--- config.mk ---
export PLATFORM = ihp-sg13g2
export DESIGN_NAME = uart_rx_flat
export DESIGN_NICKNAME = d
export VERILOG_FILES = /design/src/rtl/uart_pkg.sv /design/src/rtl/uart_rx_if.sv /design/src/rtl/uart_sync2.sv /design/src/rtl/uart_rx.sv /design/src/flat_wrapper.sv
export SDC_FILE = /design/constraint.sdc
export NUM_CORES = 1
export LEC_CHECK = 0
export ABC_AREA = 0
export BUFFER_PORTS_ARGS = -buffer_cell sg13g2_buf_2
export CORE_ASPECT_RATIO = 1.1
export CORE_UTILIZATION = 52
export DETAILED_ROUTE_END_ITERATION = 8
export GPL_ROUTABILITY_DRIVEN = 0
export PLACE_DENSITY = 0.81
export SYNTH_ARGS = -nofsm -noshare
export SYNTH_HDL_FRONTEND = slang
export SYNTH_SLANG_ARGS = --single-unit
--- constraint.sdc ---
create_clock -name clk -period 1.1 [get_ports clk]
set_input_delay 0.11 -clock clk [delete_from_list [all_inputs] [get_ports clk]]
set_output_delay 0.11 -clock clk [all_outputs]
set_load 0.01 [all_outputs]
--- src/rtl/uart_pkg.sv ---
// rtl/uart_pkg.sv - shared types and line-level constants for the UART receiver
//
// Purpose: receiver FSM state encoding and the fixed line levels of a frame.
// Ports:   none (package).

package uart_pkg;

  typedef enum logic [2:0] {
    RX_IDLE,
    RX_START,
    RX_PARITY,
    RX_DATA,
    RX_STOP
  } rx_state_t;

  localparam logic START_BIT  = 1'b0;
  localparam logic STOP_BIT   = 1'b1;
  localparam logic IDLE_LEVEL = 1'b1;

endpackage

--- src/rtl/uart_rx_if.sv ---
// rtl/uart_rx_if.sv - serial-in / byte-out bundle of the UART receiver
//
// Purpose: groups the oversample strobe, serial line and received-byte outputs.
// Signals:
//   os_tick     oversample strobe (OVERSAMPLE x baud), 1 clk wide
//   rx          serial line, idle high, asynchronous to clk
//   rd_data     last received byte, held until the next frame completes
//   rd_valid    1-clk pulse when rd_data / parity_err / frame_err update
//   parity_err  parity mismatch on last frame (held)
//   frame_err   stop bit sampled low on last frame (held)
//   busy        receiver is inside a frame
// Modports: master drives the line side, slave is the receiver.

interface uart_rx_if #(
  parameter int DATA_BITS = 8
);
  logic                 os_tick;
  logic                 rx;
  logic [DATA_BITS-1:0] rd_data;
  logic                 rd_valid;
  logic                 parity_err;
  logic                 frame_err;
  logic                 busy;

  modport master (
    output os_tick, rx,
    input  rd_data, rd_valid, parity_err, frame_err, busy
  );

  modport slave (
    input  os_tick, rx,
    output rd_data, rd_valid, parity_err, frame_err, busy
  );
endinterface

--- src/rtl/uart_sync2.sv ---
// rtl/uart_sync2.sv - two-flop synchronizer with selectable reset level
//
// Purpose: brings an asynchronous single-bit input into the clk domain.
// Ports:
//   clk  in   system clock
//   rst  in   asynchronous active-high reset; both flops load RESET_VAL
//   d_i  in   asynchronous input
//   q_o  out  synchronized output (2 clk latency)

module uart_sync2 #(
  parameter logic RESET_VAL = 1'b1
) (
  input  logic clk,
  input  logic rst,
  input  logic d_i,
  output logic q_o
);

  logic meta_q;
  logic sync_q;

  always_ff @(posedge clk or posedge rst) begin
    if (rst) begin
      meta_q <= RESET_VAL;
      sync_q <= RESET_VAL;
    end else begin
      meta_q <= d_i;
      sync_q <= meta_q;
    end
  end

  assign q_o = sync_q;

endmodule

--- src/rtl/uart_rx.sv ---
// rtl/uart_rx.sv - oversampling UART receiver, frame: start, parity, data MSB first, stop
//
// Purpose: recovers one character per frame from rx, sampling each bit at its
//          mid-point on the os_tick grid, and reports byte plus error flags.
// Ports:
//   clk  in     system clock
//   rst  in     asynchronous active-high reset
//   bus  slave  uart_rx_if: os_tick, rx in; rd_data, rd_valid, parity_err,
//               frame_err, busy out

module uart_rx
  import uart_pkg::*;
#(
  parameter int OVERSAMPLE = 16,
  parameter int DATA_BITS  = 8
) (
  input  logic      clk,
  input  logic      rst,
  uart_rx_if.slave  bus
);

  localparam int TICK_W = $clog2(OVERSAMPLE);
  localparam int BIT_W  = $clog2(DATA_BITS);
  localparam logic [TICK_W-1:0] HALF_TICK = TICK_W'(OVERSAMPLE / 2 - 1);
  localparam logic [TICK_W-1:0] LAST_TICK = TICK_W'(OVERSAMPLE - 1);
  localparam logic [BIT_W-1:0]  LAST_BIT  = BIT_W'(DATA_BITS - 1);

  logic rx_s;

  uart_sync2 #(.RESET_VAL(IDLE_LEVEL)) u_rx_sync (
    .clk (clk),
    .rst (rst),
    .d_i (bus.rx),
    .q_o (rx_s)
  );

  rx_state_t            state_q,   state_d;
  logic [TICK_W-1:0]    tick_q,    tick_d;
  logic [BIT_W-1:0]     bit_q,     bit_d;
  logic [DATA_BITS-1:0] shift_q,   shift_d;
  logic                 par_q,     par_d;
  logic                 armed_q,   armed_d;
  logic [DATA_BITS-1:0] rd_data_q, rd_data_d;
  logic                 valid_q,   valid_d;
  logic                 perr_q,    perr_d;
  logic                 ferr_q,    ferr_d;
  logic                 busy_q,    busy_d;

  always_comb begin
    state_d   = state_q;
    tick_d    = tick_q;
    bit_d     = bit_q;
    shift_d   = shift_q;
    par_d     = par_q;
    armed_d   = armed_q;
    rd_data_d = rd_data_q;
    valid_d   = 1'b0;
    perr_d    = perr_q;
    ferr_d    = ferr_q;
    busy_d    = busy_q;

    if (bus.os_tick) begin
      case (state_q)
        RX_IDLE: begin
          // After a bad stop bit the line must be seen idle once before a new
          // start edge is trusted; otherwise a break would stream 0x00 frames.
          if (!armed_q) begin
            if (rx_s == IDLE_LEVEL) armed_d = 1'b1;
          end else if (rx_s == START_BIT) begin
            state_d = RX_START;
            tick_d  = '0;
            busy_d  = 1'b1;
          end
        end
        RX_START: begin
          if (tick_q == HALF_TICK) begin
            if (rx_s != START_BIT) begin
              state_d = RX_IDLE;
              busy_d  = 1'b0;
            end else begin
              state_d = RX_PARITY;
              tick_d  = '0;
            end
          end else begin
            tick_d = tick_q + 1'b1;
          end
        end
        RX_PARITY, RX_DATA, RX_STOP: begin
          if (tick_q == LAST_TICK) begin
            tick_d = '0;
            if (state_q == RX_PARITY) begin
              par_d   = rx_s;
              bit_d   = '0;
              state_d = RX_DATA;
            end else if (state_q == RX_DATA) begin
              shift_d = {shift_q[DATA_BITS-2:0], rx_s};
              bit_d   = bit_q + 1'b1;
              if (bit_q == LAST_BIT) state_d = RX_STOP;
            end else begin
              rd_data_d = shift_q;
              perr_d    = (^shift_q) != par_q;
              ferr_d    = (rx_s != STOP_BIT);
              valid_d   = 1'b1;
              armed_d   = (rx_s == STOP_BIT);
              busy_d    = 1'b0;
              state_d   = RX_IDLE;
            end
          end else begin
            tick_d = tick_q + 1'b1;
          end
        end
        default: begin
          state_d = RX_IDLE;
          busy_d  = 1'b0;
        end
      endcase
    end
  end

  always_ff @(posedge clk or posedge rst) begin
    if (rst) begin
      state_q   <= RX_IDLE;
      tick_q    <= '0;
      bit_q     <= '0;
      shift_q   <= '0;
      par_q     <= 1'b0;
      armed_q   <= 1'b1;
      rd_data_q <= '0;
      valid_q   <= 1'b0;
      perr_q    <= 1'b0;
      ferr_q    <= 1'b0;
      busy_q    <= 1'b0;
    end else begin
      state_q   <= state_d;
      tick_q    <= tick_d;
      bit_q     <= bit_d;
      shift_q   <= shift_d;
      par_q     <= par_d;
      armed_q   <= armed_d;
      rd_data_q <= rd_data_d;
      valid_q   <= valid_d;
      perr_q    <= perr_d;
      ferr_q    <= ferr_d;
      busy_q    <= busy_d;
    end
  end

  assign bus.rd_data    = rd_data_q;
  assign bus.rd_valid   = valid_q;
  assign bus.parity_err = perr_q;
  assign bus.frame_err  = ferr_q;
  assign bus.busy       = busy_q;

endmodule
--- src/flat_wrapper.sv ---
// flat-port wrapper written by rule: the top's interface ports become plain ports
module uart_rx_flat import uart_pkg::*;
#(
  parameter int OVERSAMPLE = 16,
  parameter int DATA_BITS  = 8
)
  (clk, rst, bus_os_tick, bus_rx, bus_rd_data, bus_rd_valid, bus_parity_err, bus_frame_err, bus_busy);
  uart_rx_if #(.DATA_BITS(DATA_BITS)) bus_i ();
  input  logic clk;
  input  logic rst;
  input wire logic [$bits(bus_i.os_tick)-1:0] bus_os_tick;
  input wire logic [$bits(bus_i.rx)-1:0] bus_rx;
  output wire logic [$bits(bus_i.rd_data)-1:0] bus_rd_data;
  output wire logic [$bits(bus_i.rd_valid)-1:0] bus_rd_valid;
  output wire logic [$bits(bus_i.parity_err)-1:0] bus_parity_err;
  output wire logic [$bits(bus_i.frame_err)-1:0] bus_frame_err;
  output wire logic [$bits(bus_i.busy)-1:0] bus_busy;
  assign bus_i.os_tick = bus_os_tick;
  assign bus_i.rx = bus_rx;
  assign bus_rd_data = bus_i.rd_data;
  assign bus_rd_valid = bus_i.rd_valid;
  assign bus_parity_err = bus_i.parity_err;
  assign bus_frame_err = bus_i.frame_err;
  assign bus_busy = bus_i.busy;
  uart_rx #(.OVERSAMPLE(OVERSAMPLE), .DATA_BITS(DATA_BITS)) u_core (.clk(clk), .rst(rst), .bus(bus_i));
endmodule
Word level (Yosys, flattened, before mapping)
Index checks and enable logic that the tools add are counted.

cells by class
  $add $sub $neg = 2
  eq/ne operators = 16
  reductions and logical operators = 14
  bitwise operators = 3
  muxes and demuxes = 35

operators by type and width
  cell                   number
  $mux W3                9
  $mux W1                17
  $mux W4                4
  $reduce_and A5 Y1      3
  $pmux W4 S3            1
  $pmux W3 S3            1
  $ne A2 B2 Y1 const B   4
  $reduce_and A4 Y1      2
  $reduce_and A8 Y1      1
  $reduce_xor A8 Y1      1
  $eq A3 B2 Y1 const B   2
  $eq A3 B3 Y1 const B   2
  $ne A2 B1 Y1 const B   3
  $reduce_and A6 Y1      1
  $add A4 B1 Y4 const B  1
  $eq A4 B3 Y1 const B   1
  $eq A4 B4 Y1 const B   1
  $ne A4 B3 Y1 const B   1
  $reduce_bool A2 Y1     2
  $add A3 B1 Y3 const B  1
  $eq A3 B1 Y1 const B   1
  $logic_not A3 Y1       1
  $not A1 Y1             3
  $pmux W1 S3            1
  other kinds (6)        6

storage, ports and cells
  register bits = 34
  input port bits = 4
  output and inout port bits = 12
  word-level logic and storage cells = 83

Longest topological paths before layout
Gate-level depths: netlist (run 1).

  word-level depth = 6
  depth in mapped cells = 7
  gate-level depth less buffers = 5

Modules after synthesis
Synthesis (run 1) repeated with hierarchy kept, for this count alone.

unflattened totals
  cell total of the unflattened synthesis = 161
  area, all modules = 3026.3 sq um

by module, submodules not included
  module      instances  cells an instance  area each (sq um)  seq. area each (sq um)
  uart_rx     1          156                2906.6             1567.6
  uart_sync2  1          5                  119.8              98.0

Worst setup path after synthesis (run 1)
Ideal clock, no wire load.

  path type = register to register
  start = register u_core.state_q[1]
  end = register u_core.state_q[0]
  period minus slack after synthesis = 1080 ps
  setup slack = 20 ps
  required time = 978 ps
  arrival time = 958 ps
  setup time = 122 ps
  path buffers = 1
  stages on the path, launching flop included = 7
  cell sequence = dfrbpq_1 > buf_16 > nor2_2 > a21o_1 > a221oi_1 > o21ai_1 > mux2_1

between the ends
  word-level cells in the longest chain between the ends = 5
  elaborated cells between the ends (all ways) = 16
  classes of those cells = eq/ne (9); mux (4); reduce/logical (3)

RTL lines
  element                   RTL line                      source
  start: declaration        uart_rx.sv:37                 rx_state_t state_q, state_d;
  start signal: assignment  uart_rx.sv:134                state_q <= state_d;
  $eq A3 B2 Y1              uart_rx.sv:63, uart_rx.sv:95
  $mux W3                   uart_rx.sv:95                 end else if (state_q == RX_DATA) begin
  $mux W3                   uart_rx.sv:91                 if (state_q == RX_PARITY) begin
  $mux W3                   uart_rx.sv:89                 if (tick_q == LAST_TICK) begin
  $pmux W3 S3               uart_rx.sv:63                 case (state_q)

Parallel ways exist; a longest one is shown, timed or not. The select of a mux whose other input is x is not followed.
A chain may end at the register's enable or synchronous reset.

Final worst setup path (run 1)
  start = register u_core.state_q[0]
  end = register u_core.state_q[0]

Same word-level chain as after synthesis.

==> summary.md, run 1 <==
| Metric | Value |
|---|---|
| Status | `completed` |
| Worst VDD drop | `14300 uV` |
| # diodes | `0` |
| Layout area overhead | `17.1%` |
| Dpl cell area | `0.00331 mm2` |
| Final hold violations | `0` |
| Total Routed Length | `4950 um` |
| Setup Viol. Count Final | `0` |
| Grt ovf | `0` |
| Skew-Pair Late Insertion Delay | `0.22 ns` |
| Syn Inst Count | `159` |
| Clock transition at path regs | `0.04 ns` |
| H-tree lvl count | `3` |
| Tap Cells | `0` |
| PD cells | `1050 mW/mm2` |
| Metal4 WL | `134 um` |
| Ys Warns | `1` |
| Wire length per cell | `22.6 um` |
| Crit path kind | `flop to flop` |
| Die Wd | `108 um` |
| Clock Skews | `0.00206 ns` |
| Final min period | `1.07 ns` |
| RSZ-0062 raised after global routing | `yes` |
| Total track usage | `5.59%` |
| Via density per instance | `6.08` |
| Synth Net Count | `163` |
| Metal3 WL post-DR | `1890 um` |
| Die ar. | `0.0125 mm2` |
| I/O pins | `16` |
| Crit path max fanout | `7` |
| Fin util | `65.4%` |
| Dpl hpwl | `3590 um` |
| TritonCTS buffer count | `9` |
| Relative slew slack | `91.5%` |
| Worst Tran Pin Value | `0.212 ns` |
| Part of the Yosys area used for sequential elements | `54.4%` |
| Worst hold path type | `flop to flop` |
| Critical Path Slowest Stage Cell | `dfrbpq_2` |
| Max Freq | `0.933 GHz` |
| Initial antenna violation count | `0` |
| Vias post-DR | `1332` |
| Lkg Pwr | `140 nW` |
| Metal2 Wirelength | `2920 um` |
| Fin area | `0.00359 mm2` |
| Required time of the critical path | `1.20 ns` |
| CP Launch Type | `flop` |
| Syn Area/Cell | `19.3 um2` |
| Max-fanout violation count | `0` |
| Final period util | `97.5%` |
| Fin. max-slew vios | `0` |
| Synth cell types | `28` |
| Largest net degree at the start of global routing | `9` |
| Initial DRC count | `49` |
| ANT nets after route | `0` |
| Initial Utilization | `55.9%` |
| CTS sink cnt | `34` |
| First-pass GRT wire length | `7790 um` |
| Die Y | `115 um` |
| Nets | `219` |
| Vias in the first global route | `1262` |
| Drt first pass iters | `4` |
| Share of cells above drive strength 1 | `20.5%` |
| WP data arrival | `1.18 ns` |
| Slowest cell delay on critical path | `0.22 ns` |
| Core area | `0.00548 mm2` |
| Dominant synthesized flop cell | `dfrbpq_1` |
| Crit path cell chain | `nor2_2 > a21o_1 > a221oi_1 > o21ai_1 > mux2_1` |
| Setup crit end kind | `flop` |
| Port Buffers | `15` |
| # rows | `20` |
| CTS tree | `built` |
| Flops & latches, synth | `34` |
| Clock root cell | `buf_4` |
| Max Cap Viol | `0` |
| Post-Syn Area | `0.00306 mm2` |
| # DRC | `0` |
| Clock Path Buffers | `2` |
==> where the power goes <==
| part | internal [mW] | switching (mW) | total (mW) |
|---|---|---|---|
| combinational | 0.468 | 0.557 | 1.02 |
| clock | 0.315 | 0.280 | 0.596 |
| sequential | 1.99 | 0.150 | 2.14 |
==> final timing paths <==
path                            slack [ns]                    end  cells after the start                    start
min in group asynchronous             0.31  u_core.bus.rd_data[1]                      3                      rst
max in group asynchronous             0.63      u_core.shift_q[1]                      3                      rst
worst max register to register        0.03      u_core.state_q[0]                      5        u_core.state_q[0]
worst max-delay path                  0.03      u_core.state_q[0]                      5        u_core.state_q[0]
worst min-delay path                  0.19   u_core.u_rx_sync.q_o                      0  u_core.u_rx_sync.meta_q
worst min register to register        0.19   u_core.u_rx_sync.q_o                      0  u_core.u_rx_sync.meta_q
==> critical path, delay by kind of cell, from the launching register on <==
kind	cells	cell delay (ns)
AOI/OAI and AO/OA	3	0.42
and+or+nand+nor	1	0.11
muxes	1	0.20
DFF	1	0.22
==> through the flow <==
stage          total power, mW  hold slack, ns  setup TNS [ns]  setup WS, ns  cells
6_report                  3.76           0.195               0        0.0278    219
2_1_floorplan             2.84           0.161               0        0.0202    159
3_3_place_gp              2.97           0.185               0       0.00178    195
3_5_place_dp              3.02           0.185         -0.0275       -0.0201    195
4_1_cts                   3.66           0.196               0       0.00817    214
5_1_grt                   3.96           0.201         -0.0895       -0.0317    219
==> cell usage in the layout, fill, tap and decap left out, drive strengths merged <==
cell / synthesis / routed
mux2: 17 / 17
nand2b: 4 / 4
a22oi: 1 / 1
dfrbpq: 34 / 34
xnor2: 7 / 7
and2: 1 / 1
a221oi: 1 / 1
inv: 8 / 14
and3: 3 / 3
xor2: 1 / 1
a21o: 2 / 2
buf: 6 / 59
dlygate4sd3: 0 / 1
or2: 3 / 3
or3: 1 / 1
nand4: 3 / 3
and4: 2 / 2
nor2b: 3 / 3
nor3: 4 / 4
nand3: 8 / 8
nor2: 8 / 8
o21ai: 18 / 18
nand3b: 4 / 4
a21oi: 8 / 8
nand2: 12 / 12
==> layer usage <==
metal	part of all wire, %	GRT usage [%]
Metal5	0	0
Metal4	2.7	0
Metal3	38	7.87
Metal2	59	15.5
==> logic make-up (layout without fill, tap and decap cells) <==
kind of cell	Yosys count	count (layout)	synth area share, %
simple gates	56	56	17.3
flops	34	34	54.4
compound gates	30	30	9.36
mux	17	17	10.1
buf+inv	14	74	5.04
xor+xnor	8	8	3.79
==> synth_stat cells (3+ instances only) <==
cell / number / area share, %
buf_4: 4 / 1.9
xnor2_1: 7 / 3.3
a21oi_1: 8 / 2.4
dfrbpq_1: 34 / 54
and3_1: 3 / 1.2
o21ai_1: 18 / 5.3
mux2_1: 17 / 10
nand4_1: 3 / 1.1
nand3_1: 8 / 2.4
nand2b_1: 4 / 1.2
nor2_1: 6 / 1.4
inv_1: 8 / 1.4
or2_1: 3 / 0.89
nor3_1: 4 / 1.2
nand3b_1: 4 / 1.7
nand2_1: 12 / 2.8
==> sequential cells by signal, indices dropped and copies added (netlist names) <==
register,cells
u_core.u_rx_sync.q_o,1
u_core.shift_q,8
u_core.bus.frame_err,1
u_core.tick_q,4
u_core.par_q,1
u_core.bus.busy,1
u_core.bus.rd_data,8
u_core.bus.parity_err,1
u_core.state_q,3
u_core.u_rx_sync.meta_q,1
u_core.armed_q,1
u_core.bus.rd_valid,1
u_core.bit_q,3
==> layout make-up <==
cell class	count	area [um2]
fillers	265	1890
flip-flops and latches	34	1680
clock inverters	6	32.7
repair buffers	51	435
clock buffers	9	131
inverters	8	43.5
multi-input cells	111	1270
==> repair_timing <==
action                                  in CTS  in global routing
hold buffers                                 1                  0
setup buffers                                3                  5
endpoints found under the hold margin        1                  0
resized for setup                            3                 12
pin swaps                                    2                  8
endpoints found under the setup margin       5                 15
(Power assumes the default switching activity.)
==> run 2, diff against run 1 <==
- CORE_UTILIZATION: 52 -> 40
- PLACE_DENSITY: 0.81 -> 0.66
==> summary.md, run 2 (synthesis results as in run 1) <==
| Metric | Value |
|---|---|
| First-pass GRT wire length | `8810 um (+13%)` |
| Dpl cells | `195 (unchanged)` |
| Wire length per cell | `23.8 um (+5.3%)` |
| CTS sink cnt | `34 (unchanged)` |
| Fin util | `51.2% (-14 points)` |
| Largest net degree at the start of global routing | `9 (unchanged)` |
| Setup crit end kind | `flop` |
| Vias post-DR | `1426 (+7.1%)` |
| Final min period | `1.12 ns (+0.0522 ns)` |
| Core area | `0.00722 mm2 (+32%)` |
| Required time of the critical path | `1.21 ns (about the same)` |
| Crit path max fanout | `4 (-3)` |
| WP data arrival | `1.23 ns (+0.05 ns)` |
| Worst Tran Pin Value | `0.247 ns (+0.0351 ns)` |
| RR Startpoint | `u_core.tick_q[2]` |
| Clock Skews | `0.00524 ns (+0.00317 ns)` |
| Via density per instance | `6.17 (+1.5%)` |
| Tap Cells | `0 (unchanged)` |
| Die Wd | `118 um (+9.5%)` |
| I/O pins | `16 (unchanged)` |
| Setup Viol. Count Final | `2 (+2)` |
| Commonest cells after routing, fill and taps aside | `buf_1 (38), dfrbpq_1 (27), buf_2 (21)` |
| CP Launch Type | `flop` |
| Clock transition at path regs | `0.04 ns (about the same)` |
| PD cells | `1050 mW/mm2 (+0.12%)` |
| Clock Path Buffers | `2 (unchanged)` |
| Die ar. | `0.0150 mm2 (+20%)` |
| # rows | `23 (+15%)` |
| Drt first pass iters | `4 (unchanged)` |
| Total track usage | `5.34% (-0.26 points)` |
| Crit path launch | `u_core.tick_q[2]` |
| Dpl hpwl | `3830 um (+6.5%)` |
| Worst r2r path cells | `5 (unchanged)` |
| Critical Path Slowest Stage Cell | `a221oi_1` |
| ANT nets after route | `0 (unchanged)` |
| Final WS setup | `-0.0244 ns (-0.0522 ns)` |
| Crit path kind | `flop to flop` |
| Metal3 WL post-DR | `2270 um (+20%)` |
| Slowest cell delay on critical path | `0.21 ns (about the same)` |
| Setup TNS | `-0.0245 ns (-0.0245 ns)` |
| # diodes | `0 (unchanged)` |
| Final period util | `102% (+4.7 points)` |
| Commonest non-fill, non-tap cell in the layout | `buf_1` |
| H-tree lvl count | `3 (unchanged)` |
| Grt ovf | `0 (unchanged)` |
| Max Cap Viol | `0 (unchanged)` |
| Die Y | `127 um (+9.8%)` |
| Layout area overhead | `20.8%` |
| Worst VDD drop | `8510 uV (-41%)` |
| Status | `finished, violations left` |
| Crit path cell chain | `nand4_1 > buf_1 > a221oi_1 > o21ai_1 > mux2_1` |
| Nets | `231 (+5.5%)` |
| Initial Utilization | `42.4% (-13 points)` |
| Metal4 WL | `278 um (+110%)` |
| CTS tree | `built` |
| Initial antenna violation count | `0 (unchanged)` |
| R2R Path End | `u_core.state_q[0]` |
| Max Freq | `0.889 GHz (-4.6%)` |
| Relative slew slack | `90.1% (-1.4 points)` |
| Vias in the first global route | `1407 (+11%)` |
| # DRC | `0 (unchanged)` |
| Skew-Pair Late Insertion Delay | `0.22 ns (about the same)` |
| R2R Setup Slk | `-0.02 ns (-0.05 ns)` |
| Worst Hold Launch | `u_core.u_rx_sync.meta_q` |
| Initial DRC count | `90 (+84%)` |
| Finished Layout Cells | `231 (+5.5%)` |
| RSZ-0062 raised after global routing | `yes` |
| Hold Path End | `u_core.u_rx_sync.q_o` |
| Max-fanout violation count | `0 (unchanged)` |
| Metal2 Wirelength | `2950 um (+1.1%)` |
| Lkg Pwr | `243 nW (+74%)` |
| Failing checks | `setup timing` |
| Power, Total | `3.89 mW (+3.3%)` |
| FILL cells | `396 (+49%)` |
| Port Buffers | `15 (unchanged)` |
| Total Routed Length | `5500 um (+11%)` |
| Worst hold path type | `flop to flop` |
| Clock root cell | `buf_4` |
| Worst hold path cell count | `0 (unchanged)` |
| Fin. max-slew vios | `0 (unchanged)` |
| TritonCTS buffer count | `9 (unchanged)` |
| Final hold violations | `0 (unchanged)` |
| Share of cells above drive strength 1 | `21.6% (+1.1 points)` |
run 2: power breakdown:
group | internal [mW] | total (mW) | switching, mW
clock | 0.316 | 0.619 | 0.303
combinational | 0.522 | 1.14 | 0.619
sequential | 1.99 | 2.13 | 0.133
total | 2.83 | 3.89 | 1.06
run 2: worst max-delay path by stage:
stage	end	slack [ns]	cells after the start
floorplan	u_core.state_q[0]	0.02	6
global placement	u_core.tick_q[2]	0.02	5
detailed placement	u_core.state_q[0]	-0.04	5
CTS	u_core.state_q[0]	0.002	5
global route	u_core.state_q[0]	-0.05	6
finish	u_core.state_q[0]	-0.02	5
run 2: metrics by stage:
step           setup slack [ns]  instance area [um2]  hold slack, ns
3_5_place_dp            -0.0410                 3310           0.186
4_1_cts                 0.00165                 3580           0.191
6_report                -0.0244                 3700           0.195
3_3_place_gp             0.0228                 3310           0.184
2_1_floorplan            0.0202                 3060           0.161
5_1_grt                 -0.0483                 3700           0.202
run 2: worst max-delay path, delay by kind of cell (launching register included):
kind                   cells  cell delay (ns)
multiplexers               1             0.17
flip-flops                 1             0.20
AND/OR/NAND/NOR            1             0.14
AO/OA/AOI/OAI              2             0.39
buffers and inverters      1             0.11
run 2: layout make-up:
| class | count | area, um2 | share of cell area (%) |
|---|---|---|---|
| clock inverters | 6 | 32.7 | 0.883 |
| multi-input cells | 111 | 1270 | 34.3 |
| inverters | 8 | 43.5 | 1.18 |
| clock buffers | 9 | 131 | 3.53 |
| repair buffers | 63 | 544 | 14.7 |
| flip-flops and latches | 34 | 1680 | 45.4 |
run 2: timing repair:
action / 4_1_cts / 5_1_grt
setup endpoints to repair: 6 / 29
pin swaps: 6 / 14
resized for setup: 4 / 16
setup buffers: 11 / 10
hold endpoints to repair: 1 / 0
hold buffers: 1 / 0
run 2: per-layer routing:
layer	part of all wire, %	GRT usage [%]	up-vias
Metal5	0	0	-
Metal4	5.1	0	0
Metal3	41	7.79	56
Metal2	54	14.4	645
Metal1	-	-	725
